<file path="src/rtl/div_unit_pkg.sv">
// rtl/div_unit_pkg.sv - shared encodings for the multi-cycle divider
package div_unit_pkg;

  // Divider FSM encodings
  typedef enum logic [1:0] {
    DivFree   = 2'b00,
    DivByZero = 2'b01,
    DivOn     = 2'b10,
    DivEnd    = 2'b11
  } div_state_e;

  // Request and result-ready levels as seen on the ex/divider handshake
  localparam logic DivStart          = 1'b1;
  localparam logic DivStop           = 1'b0;
  localparam logic DivResultReady    = 1'b1;
  localparam logic DivResultNotReady = 1'b0;

  // Width of the HI/LO result bus
  localparam int DoubleRegBusW = 64;

endpackage

</file>
<file path="src/rtl/div_unit.sv">
// rtl/div_unit.sv - restoring shift-subtract DIV/DIVU unit beside the ex stage
module div_unit
  import div_unit_pkg::*;
#(
  parameter int DATA_W = 32,
  parameter int CNT_W  = 6
) (
  input  logic                clk,
  input  logic                rst,
  input  logic                signedDiv_i,
  input  logic [DATA_W-1:0]   opNum1_i,
  input  logic [DATA_W-1:0]   opNum2_i,
  input  logic                start_i,
  input  logic                annul_i,
  output logic [2*DATA_W-1:0] result_o,
  output logic                ready_o
);

  div_state_e            state_q;
  logic [CNT_W-1:0]      cnt_q;
  logic [DATA_W-1:0]     dividend_q;   // shifts out dividend bits, shifts in quotient bits
  logic [DATA_W-1:0]     divisor_q;
  logic [DATA_W-1:0]     rem_q;        // partial remainder, always below divisor_q
  logic                  signed_q;
  logic                  sign1_q;
  logic                  sign2_q;
  logic [2*DATA_W-1:0]   result_q;
  logic                  ready_q;

  logic [DATA_W-1:0]     op1_abs;
  logic [DATA_W-1:0]     op2_abs;
  logic [DATA_W:0]       shifted;
  logic [DATA_W:0]       trial;
  logic                  qbit;
  logic [DATA_W-1:0]     rem_d;
  logic [DATA_W-1:0]     quo_d;
  logic [DATA_W-1:0]     quo_fix;
  logic [DATA_W-1:0]     rem_fix;
  logic                  last_iter;

  // Operand magnitudes, one restoring step, and the final sign fix-up
  always_comb begin
    op1_abs   = (signedDiv_i && opNum1_i[DATA_W-1]) ? -opNum1_i : opNum1_i;
    op2_abs   = (signedDiv_i && opNum2_i[DATA_W-1]) ? -opNum2_i : opNum2_i;
    shifted   = {rem_q, dividend_q[DATA_W-1]};
    trial     = shifted - {1'b0, divisor_q};
    qbit      = ~trial[DATA_W];
    rem_d     = qbit ? trial[DATA_W-1:0] : shifted[DATA_W-1:0];
    quo_d     = {dividend_q[DATA_W-2:0], qbit};
    // Quotient is negative when operand signs differ; remainder follows the dividend.
    // 0x80000000 / -1 falls out as 0x80000000 since both magnitudes wrap identically.
    quo_fix   = (signed_q && (sign1_q ^ sign2_q)) ? -quo_d : quo_d;
    rem_fix   = (signed_q && sign1_q) ? -rem_d : rem_d;
    last_iter = (cnt_q == CNT_W'(DATA_W - 1));
  end

  // Divider FSM with registered result and ready
  always_ff @(posedge clk) begin
    if (!rst) begin
      state_q    <= DivFree;
      cnt_q      <= '0;
      dividend_q <= '0;
      divisor_q  <= '0;
      rem_q      <= '0;
      signed_q   <= 1'b0;
      sign1_q    <= 1'b0;
      sign2_q    <= 1'b0;
      result_q   <= '0;
      ready_q    <= DivResultNotReady;
    end else begin
      case (state_q)
        DivFree: begin
          result_q <= '0;
          ready_q  <= DivResultNotReady;
          // annul_i wins over a simultaneous request
          if (start_i == DivStart && !annul_i) begin
            if (opNum2_i == '0) begin
              state_q <= DivByZero;
            end else begin
              state_q    <= DivOn;
              dividend_q <= op1_abs;
              divisor_q  <= op2_abs;
              rem_q      <= '0;
              signed_q   <= signedDiv_i;
              sign1_q    <= opNum1_i[DATA_W-1];
              sign2_q    <= opNum2_i[DATA_W-1];
              cnt_q      <= '0;
            end
          end
        end
        DivByZero: begin
          state_q  <= DivEnd;
          result_q <= '0;
          ready_q  <= DivResultReady;
        end
        DivOn: begin
          if (annul_i) begin
            state_q  <= DivFree;
            result_q <= '0;
            ready_q  <= DivResultNotReady;
          end else begin
            dividend_q <= quo_d;
            rem_q      <= rem_d;
            cnt_q      <= cnt_q + CNT_W'(1);
            if (last_iter) begin
              state_q  <= DivEnd;
              result_q <= {rem_fix, quo_fix};
              ready_q  <= DivResultReady;
            end
          end
        end
        DivEnd: begin
          // Hold the result until ex drops its request for a cycle
          if (start_i == DivStop) begin
            state_q  <= DivFree;
            result_q <= '0;
            ready_q  <= DivResultNotReady;
          end
        end
        default: begin
          state_q <= DivFree;
        end
      endcase
    end
  end

  assign result_o = result_q;
  assign ready_o  = ready_q;

endmodule

</file>
<file path="config.mk">
export PLATFORM = ihp-sg13g2
export DESIGN_NAME = div_unit
export DESIGN_NICKNAME = d
export VERILOG_FILES = /design/src/rtl/div_unit_pkg.sv /design/src/rtl/div_unit.sv
export SDC_FILE = /design/constraint.sdc
export NUM_CORES = 1
export LEC_CHECK = 0
export BUFFER_PORTS_ARGS = -buffer_cell sg13g2_buf_4
export CORE_ASPECT_RATIO = 0.7
export CORE_UTILIZATION = 60
export DETAILED_ROUTE_END_ITERATION = 8
export GPL_ROUTABILITY_DRIVEN = 0
export PLACE_DENSITY = 0.8
export SYNTH_ARGS = -nofsm -noshare
export SYNTH_HDL_FRONTEND = slang
export SYNTH_SLANG_ARGS = --single-unit
</file>
<file path="constraint.sdc">
create_clock -name clk -period 9.5 [get_ports clk]
set_clock_uncertainty 0.1 [all_clocks]
set_input_delay 2.375 -clock clk [delete_from_list [all_inputs] [get_ports clk]]
set_output_delay 2.375 -clock clk [all_outputs]
set_load 0.02 [all_outputs]
</file>
# Word-level counts from Yosys, hierarchy flattened
# Index checks and enable logic that the tools add are counted.
[word_totals] register_bits=172 in_bits=69 out_inout_bits=65 word_cells=73
[classes] mux=31 n_bitwise=3 addsub=6 n_eq_ne=9 n_reduce_logical=14
[ops] op="2-to-1 mux 32 bit" count=11
[ops] op="2-to-1 mux 64 bit" count=3
[ops] op="one-hot mux 64 bit (3 select lines)" count=1
[ops] op="negator 32 bit" count=4
[ops] op="one-hot mux 32 bit (2 select lines)" count=2
[ops] op="subtractor 33 x 32 -> 33 bit" count=1
[ops] op="zero test 32 bit" count=1
[ops] op="2-to-1 mux 6 bit" count=3
[ops] op="one-hot mux 6 bit (2 select lines)" count=1
[ops] op="2-to-1 mux 2 bit" count=5
[ops] op="inequality test 2 bit (second input constant)" count=4
[ops] op="one-hot mux 2 bit (4 select lines)" count=1
[ops] op="adder 6 x 1 -> 6 bit (second input constant)" count=1
[ops] op="equality test 6 x 5 -> 1 bit (second input constant)" count=1
[ops] op="AND reduction 3 bit" count=2
[ops] op="logical AND 1 bit" count=5
[ops] op="equality test 2 bit (second input constant)" count=2
[ops] op="one-hot mux 1 bit (4 select lines)" count=1
[ops] op="AND reduction 4 bit" count=1
[ops] op="2-to-1 mux 1 bit" count=3
[ops] op="inequality test 3 bit (second input constant)" count=1
[ops] op="equality test 2 x 1 -> 1 bit (second input constant)" count=1
[ops] op="zero test 2 bit" count=1
[ops] op="inverter 1 bit" count=2
[ops] op="other kinds (5)" count=5

# Depth between registers and ports, before layout
# Gate-level depths: netlist of the first run.
[depth] ltp_word=7 ltp_mapped=25 mapped_depth_nobuf=15

# Worst setup path before layout of the first run
# Ideal clock, no wire load.
[synth_timing] kind="input to register" start="input port opNum2_i[1]" end="register divisor_q[30]" required_ps=9278 setup_time_ps=122 cell_stages=23 path_buffers=8 slack_ps=4411 arrival_time_ps=4867 path_cell_list="buf_1 nor4_1 and4_1 buf_1 and4_1 buf_1 nand4_1 nor4_2 nand4_1 or2_1 or2_1 buf_1 or4_1 buf_1 nand2b_1 a21oi_1 buf_4 nor2_1 buf_4 buf_4 nand2_1 o21ai_1 nor2_1"
[synth_between] elab_chain_cells=3 word_cells_on_any_way=5 classes_between="add/sub (1); mux (1); bitwise (1); reduce/logical (2)"
[synth_rtl] item="from (decl)" line_no="div_unit.sv:12" rtl="input logic [DATA_W-1:0] opNum2_i,"
[synth_rtl] item="branches (longest 3 deep; another with negator 32 bit)"
[synth_rtl] item="to (signal assigned)" line_no="div_unit.sv:82" rtl="divisor_q <= op2_abs;"
[synth_rtl] item="to (decl)" line_no="div_unit.sv:22" rtl="logic [DATA_W-1:0] divisor_q;"
# Several ways; the timed one is not identified.
# A chain may end at the register's enable or synchronous reset.

# Worst setup path in the final report of the first run
[layout_timing] start="input port opNum2_i[0]" end="register divisor_q[10]"
# The elaborated chain is that of the path after synthesis.

==> implementation parameters, run 1 <==
Parameter                              Value

STA
  Achievable frequency    0.1737 GHz
  Setup TNS    0 ns
  Crit path setup slack, layout    3.744 ns
  Number of pins exceeding their max-slew limit in the final report    0
  Slew of the pin with the lowest slew margin    0.9812 ns
  Worst rel slew slack    0.6087
  Number of failing hold endpoints at the final stage    0
  Number of max-fanout violations in the final report    1
  Setup repair after global routing missed its margin    false
  Part of the cycle the worst path needs    0.6059
  Number of setup violations in the final report    0
  Min Tclk post-route    5.756 ns

Drt
  Number of design-rule violations left by the first detailed-router iteration    812
  Vias after detailed routing    13,490
  Routed length per placed instance    25.34 um
  Antenna Nets Post-Route    0
  Router iterations before antenna repair    5
  Average vias per placed instance    6.200
  Total wire length    55,120 um
  Detailed-route DRC error count    0

Worst setup path
  Number of buffers and inverters on the critical path    6
  Worst path arrival time    5.91 ns
  Cell class contributing the biggest share of worst-path delay    simple AND/OR/NAND/NOR gates
  Peak per-stage delay on the critical path    0.26 ns
  Biggest fanout along the worst timing path    8
  WS Path Type    in2reg
  List of cells traversed by the critical path    buf_4, nor4_1, and4_1, and4_1, nand4_1, nor4_2, nand4_1, or2_1, or2_1, or4_1, nand2b_1, a21oi_1, nor2_1, buf_1, buf_1, buf_1, buf_1, buf_1, nand2_1, o21ai_1, nor2_1
  Worst path most repeated cell    sg13g2_buf_1
  Critical Path Source Type    input pin
  Path depth of the worst reg2reg path    15
  Critical path depth    21
  Crit. End Element    flop
  Library cell contributing the largest single delay on the critical path    sg13g2_nor4_1
  Data required time of the worst path    9.66 ns

Floorplanning
  Die boundary height    206.4 um
  Die outline area    0.05776 mm2
  Tapcell count    0
  Area of the core region    0.04064 mm2
  Count of standard-cell rows    44
  DIE WIDTH    279.9 um
  Initial core utilization    0.6197
  I/O Pins    134

Place
  Final HPWL DP    43,910 um
  Port Buffer Count    133
  Worst slack at placement    3.389 ns

Clock tree
  H-tree levels    5
  Setup bufs post-CTS    0
  Number of buffers inserted by hold repair at cts    0
  Total CTS buffers    49
  Max Root-Sink Buffers    3
  Reg clk slew, reported paths    0.03 ns
  CTS root buffer    sg13g2_buf_8
  CTS tree    built
  Clock net sink count    172
  Insertion delay to the later sink of the worst-skew pair    0.38 ns
  Number of gates resized after CTS    0

Synth
  Gate count after technology mapping    1,953
  Count of synthesis-stage warnings from yosys    1
  Primary FF master, synth    sg13g2_dfrbpq_1
  Unique masters post-synth    38
  Cell area after technology mapping    0.02518 mm2
  Cell type with the largest total area after synthesis    sg13g2_dfrbpq_1
  Number of storage elements in the synthesis netlist    172
  Area fraction of the dominant cell type after synthesis    0.3347
  Sequential cell area fraction in the yosys report    0.3347
  Biggest area contributors in the synthesized netlist    sg13g2_dfrbpq_1 33%, sg13g2_nor2_1 8.5%, sg13g2_xnor2_1 6.3%
  Avg Inst Size Synth    12.89 um2

Outcome
  Result of the run    finished, violations left
  Violations in the final reports    max-fanout violations

Global route
  Number of antenna violations at the first check in global routing    0
  Aggregate global routing overflow    0
  Total routing usage reported by global routing    0.1235
  Wire length of the first global-routing pass    86,070 um
  Largest net degree at the start of global routing    17
  Via count of the first global-routing pass    13,250

Final layout
  Area delta synth->final    13.09%
  Final #Nets    2,234
  Fraction of final layout cells sized beyond drive strength 1    0.09011
  Commonest cells after routing, fill and taps aside    295 x sg13g2_nor2_1, 174 x sg13g2_nand2_1, 172 x sg13g2_dfrbpq_1, 172 x sg13g2_tiehi, 160 x sg13g2_o21ai_1
  Most common cell after layout, fill and taps aside    sg13g2_nor2_1
  Number of diodes added for antenna fixing    0

Power
  Pwr/cell area    77.00 mW/mm2
  Worst ir drop on vdd    0.002112 V
  Leakage power summed over all cells    914.0 nW

Run
  Max-cap violations    0

Hold path
  Instance count along the most critical hold path    2
  Tightest Hold Check Type    reg2reg
## synth_stat cells (all sizes together), types with 15 or more instances
library cell and count:
a21o 24, a21oi 145, a221oi 18, a22oi 78, and2 36, buf 263
dfrbpq 172, inv 76, nand2 175, nand2b 42, nand3 43, nand3b 15
nand4 29, nor2 295, nor2b 51, nor3 60, nor4 47, o21ai 160
xnor2 110, xor2 48
## final cells by class
class                           instances  area [um2]
Clock buffer                           49        1504
Clock inverter                         12       65.32
Fill cell                            2045       12160
Inverter                               76       415.5
Multi-Input combinational cell       1441       14010
Sequential cell                       172        8426
Tie cell                              172        1248
Timing Repair Buffer                  253        2801
## stage by stage
step / hold slack (ns) / total power (W) / area (um2) / cells / util
3_5_place_dp: 0.1799 / 0.001431 / 26910 / 2114 / 0.6621
4_1_cts: 0.1870 / 0.002184 / 28480 / 2175 / 0.7008
3_3_place_gp: 0.1756 / 0.001418 / 26910 / 2114 / 0.6621
2_1_floorplan: 0.1896 / 0.001362 / 26420 / 2124 / -
6_report: 0.1837 / 0.002193 / 28480 / 2175 / 0.7008
5_1_grt: 0.1960 / 0.002267 / 28480 / 2175 / 0.7008
## power by group
| group | internal [W] | switching [W] | total, W |
|---|---|---|---|
| clock network | 0.000504 | 0.000254 | 0.000758 |
| logic | 0.000145 | 0.000237 | 0.000382 |
| registers | 0.00102 | 0.0000309 | 0.00105 |
## final timing paths
kind / startpoint / to / slack [ns]
setup / recovery: opNum2_i[0] / divisor_q[10] / 3.74
hold / removal: result_o[55] / result_o[55] / 0.18
setup reg to reg: divisor_q[0] / result_o[57] / 4.21
hold reg to reg: result_o[55] / result_o[55] / 0.18
## cell families after synthesis
family                 after synthesis  synth area share
AND/OR/NAND/NOR                    850            0.2919
AO/OA/AOI/OAI                      425            0.1662
buffers and inverters              339            0.1085
flip-flops                         172            0.3347
XOR/XNOR                           158           0.09109
multiplexers                         8          0.007351
other                                1         0.0002883
## worst reg2reg max path, stage by stage (launching register included)
cell and delay [ns]:
sg13g2_dfrbpq_1 0.29, sg13g2_nor2b_2 0.17, sg13g2_a221oi_1 0.13, sg13g2_or4_1 0.31, sg13g2_a21oi_1 0.11, sg13g2_o21ai_1 0.21, sg13g2_and4_1 0.26, sg13g2_a221oi_1 0.81
sg13g2_nand2_2 0.29, sg13g2_a221oi_1 0.31, sg13g2_nand4_1 0.40, sg13g2_nor4_2 0.53, sg13g2_nand4_1 0.59, sg13g2_nor3_1 0.35, sg13g2_mux2_1 0.23, sg13g2_a21oi_1 0.07
## registers in the layout, summed over array words and instances, names as in the netlist
register	cells
state_q	2
divisor_q	32
dividend_q	32
sign2_q	1
cnt_q	6
rem_q	32
signed_q	1
sign1_q	1
result_o	64
ready_o	1
## layer usage
layer	routed length, um	global-route usage	vias up
Metal1	-	-	6888
Metal2	26780	0.2866	6163
Metal3	25880	0.2124	414
Metal4	2156	0.0005243	21
Metal5	311	0.001202	-
Power figures use the tool's default switching activity.
==> run 2, diff against run 1 <==
==> constraint.sdc (replaced) <==
create_clock -name clk -period 5.4 [get_ports clk]
set_clock_uncertainty 0.1 [all_clocks]
set_input_delay 1.35 -clock clk [delete_from_list [all_inputs] [get_ports clk]]
set_output_delay 1.35 -clock clk [all_outputs]
set_load 0.02 [all_outputs]
==> run 2 against run 1 <==
The flow still finishes with violations (max-fanout violations). Flip-flop and latch count unchanged. Core utilization increased by 0.16 points. Die area did not move. Non-clock buffer count rose by 9. Largest cell class unchanged. Largest power group unchanged.
==> implementation parameters, run 2 (synthesis results as in run 1) <==
Parameter                              Value

Floorplanning
  DIE WIDTH    279.9 um
  Count of standard-cell rows    44
  Die boundary height    206.4 um
  I/O Pins    134
  Initial core utilization    0.6197
  Tapcell count    0
  Die outline area    0.05776 mm2
  Area of the core region    0.04064 mm2

Worst setup path
  Peak per-stage delay on the critical path    0.47 ns
  Biggest fanout along the worst timing path    8
  Startpoint of the worst setup timing path    rem_q[8]
  Data required time of the worst path    5.56 ns
  Cell class contributing the biggest share of worst-path delay    simple AND/OR/NAND/NOR gates
  Critical R2R Launch    rem_q[8]
  Crit. End Element    flop
  List of cells traversed by the critical path    nor2b_1, o21ai_1, a221oi_1, or4_1, nor2b_1, and4_1, a221oi_1, buf_1, a21o_1, a221oi_1, nand4_1, nor4_2, nand4_1, buf_1, nor3_2, mux2_1, nand2_1
  Critical Path Source Type    flop
  Worst path arrival time    4.71 ns
  Worst path most repeated cell    sg13g2_a221oi_1
  WS Path Type    reg2reg
  Number of buffers and inverters on the critical path    2
  Library cell contributing the largest single delay on the critical path    sg13g2_nand4_1

Clock tree
  Number of buffers inserted by hold repair at cts    0
  Setup bufs post-CTS    0
  H-tree levels    5
  Insertion delay to the later sink of the worst-skew pair    0.38 ns
  Clock net sink count    172
  Max Root-Sink Buffers    3
  CTS tree    built
  Reg clk slew, reported paths    0.03 ns
  Number of gates resized after CTS    0
  Total CTS buffers    49
  CTS root buffer    sg13g2_buf_8

Global route
  Number of antenna violations at the first check in global routing    0
  Wire length of the first global-routing pass    85,920 um
  Via count of the first global-routing pass    13,230
  Total routing usage reported by global routing    0.1229
  Aggregate global routing overflow    0
  Largest net degree at the start of global routing    17

Power
  Pwr/cell area    135.4 mW/mm2
  Total power    0.003864 W
  Leakage power summed over all cells    916.1 nW
  Worst ir drop on vdd    0.004999 V

Hold path
  Source of the worst hold timing path    result_o[51]
  Tightest Hold Check Type    reg2reg

STA
  Worst rel slew slack    0.6069
  Number of failing hold endpoints at the final stage    0
  Slew of the pin with the lowest slew margin    0.9856 ns
  Number of pins exceeding their max-slew limit in the final report    0
  Min Tclk post-route    4.551 ns
  Setup repair after global routing missed its margin    false
  Setup TNS    0 ns
  Number of max-fanout violations in the final report    1
  Part of the cycle the worst path needs    0.8427
  Number of setup violations in the final report    0
  Achievable frequency    0.2198 GHz

Final layout
  Most common cell after layout, fill and taps aside    sg13g2_nor2_1
  Final #Nets    2,243
  Number of flip-flops in the largest register    64
  Number of diodes added for antenna fixing    0
  Fraction of final layout cells sized beyond drive strength 1    0.08974
  Area delta synth->final    13.34%
  Commonest cells after routing, fill and taps aside    295 x sg13g2_nor2_1, 174 x sg13g2_nand2_1, 172 x sg13g2_dfrbpq_1, 172 x sg13g2_tiehi, 160 x sg13g2_o21ai_1

Drt
  Detailed-route DRC error count    0
  Routed wl Metal4    2428 um
  Antenna Nets Post-Route    0
  Routed length per placed instance    25.02 um
  Average vias per placed instance    6.183
  Vias after detailed routing    13,500
  Number of design-rule violations left by the first detailed-router iteration    1,031
  Wl on Metal2    26,380 um
  Metal3 Wirelength    25,740 um
  Total wire length    54,640 um
  Router iterations before antenna repair    5

Place
  Port Buffer Count    133
  Final HPWL DP    43,430 um

Outcome
  Result of the run    finished, violations left
  Violations in the final reports    max-fanout violations

Run
  Max-cap violations    0
## run 2: changes by cell type in the layout (fill, tap and decap cells not counted), sizes merged
| cell | before | now |
|---|---|---|
| buf | 302 | 311 |
## run 2: layout make-up
| type | count | area [um2] |
|---|---|---|
| flip-flops and latches | 172 | 8426 |
| repair buffers | 262 | 2867 |
| fillers | 2012 | 12090 |
| clock buffers | 49 | 1504 |
| tie cells | 172 | 1248 |
| clock inverters | 12 | 65.32 |
| multi-input cells | 1441 | 14010 |
| inverters | 76 | 415.5 |
## run 2: path summary, 6_finish.rpt
kind / slack, ns / cells after the start / endpoint
hold / removal: 0.18 / 2 / result_o[51]
setup / recovery: 0.85 / 17 / result_o[58]
hold reg to reg: 0.18 / 2 / result_o[51]
setup reg to reg: 0.85 / 17 / result_o[58]
## run 2: stage by stage
stage	cells	hold WS [ns]	utilization	setup slack [ns]	area, um2
2_1_floorplan	2124	0.1896	-	1.336	26420
3_3_place_gp	2123	0.1777	0.6637	0.7553	26970
3_5_place_dp	2123	0.1788	0.6637	0.5585	26970
4_1_cts	2184	0.1857	0.7024	0.9312	28540
5_1_grt	2184	0.1976	0.7024	0.4864	28540
6_report	2184	0.1806	0.7024	0.8495	28540
## run 2: tightest hold or removal path, cell delays in order (launching register included)
cell and delay [ns]:
sg13g2_dfrbpq_1 0.17, sg13g2_nand2_1 0.04, sg13g2_o21ai_1 0.04
## run 2: power breakdown
group          switching (W)  internal (W)  total (W)
combinational       0.000422      0.000259   0.000681
clock               0.000445      0.000886    0.00133
sequential         0.0000537       0.00180    0.00185
total               0.000920       0.00294    0.00386
## run 2: routing by layer
layer   part of all wire  GRT usage  up-vias
Metal1                 -          -     6919
Metal3              0.47     0.2109      499
Metal2              0.48     0.2859     6071
Metal5            0.0017          0        -
Metal4             0.044   0.001798       14
==> run 3, diff against run 2 <==
--- a/config.mk
+++ b/config.mk
@@ -7,10 +7,10 @@
 export LEC_CHECK = 0
 export BUFFER_PORTS_ARGS = -buffer_cell sg13g2_buf_4
 export CORE_ASPECT_RATIO = 0.7
-export CORE_UTILIZATION = 60
+export CORE_UTILIZATION = 56
 export DETAILED_ROUTE_END_ITERATION = 8
 export GPL_ROUTABILITY_DRIVEN = 0
-export PLACE_DENSITY = 0.8
+export PLACE_DENSITY = 0.79
 export SYNTH_ARGS = -nofsm -noshare
 export SYNTH_HDL_FRONTEND = slang
 export SYNTH_SLANG_ARGS = --single-unit
==> constraint.sdc (replaced) <==
create_clock -name clk -period 3.9 [get_ports clk]
set_clock_uncertainty 0.1 [all_clocks]
set_input_delay 0.975 -clock clk [delete_from_list [all_inputs] [get_ports clk]]
set_output_delay 0.975 -clock clk [all_outputs]
set_load 0.02 [all_outputs]
==> run 3 against run 2 <==
The flow still finishes with violations (max-fanout violations). Largest cell class unchanged. Via count rose by 3.1%. Flip-flop and latch count unchanged. Clock-buffer cell count did not move. Global-route usage decreased by 0.27 points. Fmax is 23% higher. Design area rose by 2.6%. Setup slack worse by 0.64 ns. Critical path type unchanged. Core utilization shrank 3.7 points.
==> implementation parameters, run 3 (synthesis results as in run 1) <==
Parameter                              Value

STA
  Achievable frequency    0.2707 GHz
  Number of failing hold endpoints at the final stage    0
  Setup TNS    0 ns
  Number of max-fanout violations in the final report    1
  Minimum hold slack    0.1845 ns
  Min Tclk post-route    3.695 ns
  Setup repair after global routing missed its margin    false
  Slew of the pin with the lowest slew margin    0.6504 ns
  Number of pins exceeding their max-slew limit in the final report    0
  Worst rel slew slack    0.7406
  Number of setup violations in the final report    0
  Part of the cycle the worst path needs    0.9474

Run
  Max-cap violations    0

Clock tree
  Insertion delay to the later sink of the worst-skew pair    0.39 ns
  Clock net sink count    172
  Max Root-Sink Buffers    3
  H-tree levels    5
  Reg clk slew, reported paths    0.03 ns
  CTS tree    built
  CTS root buffer    sg13g2_buf_8
  Total CTS buffers    49
  Number of buffers inserted by hold repair at cts    0

Final layout
  Area delta synth->final    16.25%
  Commonest cells after routing, fill and taps aside    295 x sg13g2_nor2_1, 188 x sg13g2_buf_1, 174 x sg13g2_nand2_1
  Most common cell after layout, fill and taps aside    sg13g2_nor2_1
  Fraction of final layout cells sized beyond drive strength 1    0.09832
  Number of flip-flops in the largest register    64
  Count of placed standard cells in the final layout, fillers left out    2,268
  Final #Nets    2,327
  Number of diodes added for antenna fixing    0
  Final Instance Area    0.02927 mm2

Drt
  Routed length per placed instance    24.86 um
  Router iterations before antenna repair    5
  Vias after detailed routing    13,930
  Average vias per placed instance    6.140
  Number of design-rule violations left by the first detailed-router iteration    912
  Detailed-route DRC error count    0
  Antenna Nets Post-Route    0
  Total wire length    56,390 um

Worst setup path
  Critical R2R Launch    rem_q[7]
  Endpoint of the worst register-to-register path    result_o[57]
  Data required time of the worst path    4.05 ns
  Worst R2R Setup Slack    0.21 ns
  List of cells traversed by the critical path    nor2b_2, o21ai_1, a221oi_1, buf_2, or4_1, nor2b_1, nand4_1, buf_2, buf_1, nand3_1, nand4_1, nor4_2, buf_2, nand4_1, nor4_2, buf_2, nand4_1, buf_4, nor3_1, mux2_1, a21oi_1
  Peak per-stage delay on the critical path    0.25 ns
  Cell class contributing the biggest share of worst-path delay    simple AND/OR/NAND/NOR gates
  Biggest fanout along the worst timing path    7
  Crit. End Element    flop
  Path depth of the worst reg2reg path    21
  Number of buffers and inverters on the critical path    6
  Critical Path Source Type    flop
  Worst path arrival time    3.84 ns
  Library cell contributing the largest single delay on the critical path    sg13g2_dfrbpq_1
  WS Path Type    reg2reg

Global route
  Wire length of the first global-routing pass    89,370 um
  Aggregate global routing overflow    0
  Number of antenna violations at the first check in global routing    0
  Via count of the first global-routing pass    13,860
  Largest net degree at the start of global routing    17
  Total routing usage reported by global routing    0.1203

Hold path
  Tightest Hold Check Type    reg2reg
  Instance count along the most critical hold path    2
  Source of the worst hold timing path    result_o[21]
  Worst min-delay path endpoint    result_o[21]

Floorplanning
  Die boundary height    212.4 um
  Count of standard-cell rows    46
  Die outline area    0.06127 mm2
  Initial core utilization    0.5725
  Tapcell count    0
  DIE WIDTH    288.4 um
  Area of the core region    0.04398 mm2
  I/O Pins    134

Outcome
  Violations in the final reports    max-fanout violations
  Result of the run    finished, violations left

Power
  Leakage power summed over all cells    1085 nW
  Worst ir drop on vdd    0.003284 V
  Pwr/cell area    184.9 mW/mm2

Place
  Number of cells in the design after placement    2,205
  Instance area at placement    0.02766 mm2
  Final HPWL DP    45,650 um
  Port Buffer Count    133
==> run 3: cell types whose count changed in the layout (fill, tap and decap cells not counted), sizes merged <==
cell,delta
buf,+84
==> run 3: layout make-up <==
cell class | instances | area, um2
clock buffer | 49 | 1504
clock inverter | 12 | 65.32
fill | 2242 | 14710
inverter | 76 | 415.5
multi-input combinational | 1441 | 14030
sequential | 172 | 8426
tie | 172 | 1248
timing repair buffer | 346 | 3583
==> run 3: power breakdown <==
group | switching, W | internal, W
registers | 0.0000660 | 0.00249
logic | 0.000613 | 0.000402
clock network | 0.000614 | 0.00123
==> run 3: worst max-delay path by stage <==
stage               depth (start not counted)             to        start
floorplan                                  23  divisor_q[30]  opNum2_i[1]
global placement                           18  dividend_q[8]  opNum2_i[0]
detailed placement                         18  dividend_q[6]  opNum2_i[0]
CTS                                        21   result_o[57]     rem_q[7]
global route                               21   result_o[57]     rem_q[7]
finish                                     21   result_o[57]     rem_q[7]
==> run 3: per-layer routing <==
metal,vias to the layer above,wire (um),track usage
Metal1,7082,-,-
Metal2,6302,26800,0.2780
Metal3,525,26480,0.2065
Metal4,16,2972,0.003984
Metal5,-,139,0.0003333
==> run 3: timing repair <==
action,4_1_cts,5_1_grt
setup endpoints to repair,0,28
resized for setup,0,4
setup buffers,0,2
==> run 3: per-stage QoR <==
step | util | setup slack, ns | total power [W]
floorplan | - | 0.2111 | 0.003317
global placement | 0.6289 | 0.01061 | 0.003525
detailed placement | 0.6289 | -0.1468 | 0.003557
CTS | 0.6646 | 0.1655 | 0.005399
global route | 0.6655 | 0.03282 | 0.005613
finish | 0.6655 | 0.2052 | 0.005414
==> run 3: worst reg2reg max path, stage by stage, from the launching register on <==
cell and delay, ns:
sg13g2_dfrbpq_1 0.25, sg13g2_nor2b_2 0.19, sg13g2_o21ai_1 0.12, sg13g2_a221oi_1 0.20, sg13g2_buf_2 0.16, sg13g2_or4_1 0.11, sg13g2_nor2b_1 0.17, sg13g2_nand4_1 0.13
sg13g2_buf_2 0.15, sg13g2_buf_1 0.16, sg13g2_nand3_1 0.06, sg13g2_nand4_1 0.18, sg13g2_nor4_2 0.24, sg13g2_buf_2 0.13, sg13g2_nand4_1 0.19, sg13g2_nor4_2 0.15
sg13g2_buf_2 0.15, sg13g2_nand4_1 0.13, sg13g2_buf_4 0.13, sg13g2_nor3_1 0.18, sg13g2_mux2_1 0.22, sg13g2_a21oi_1 0.07
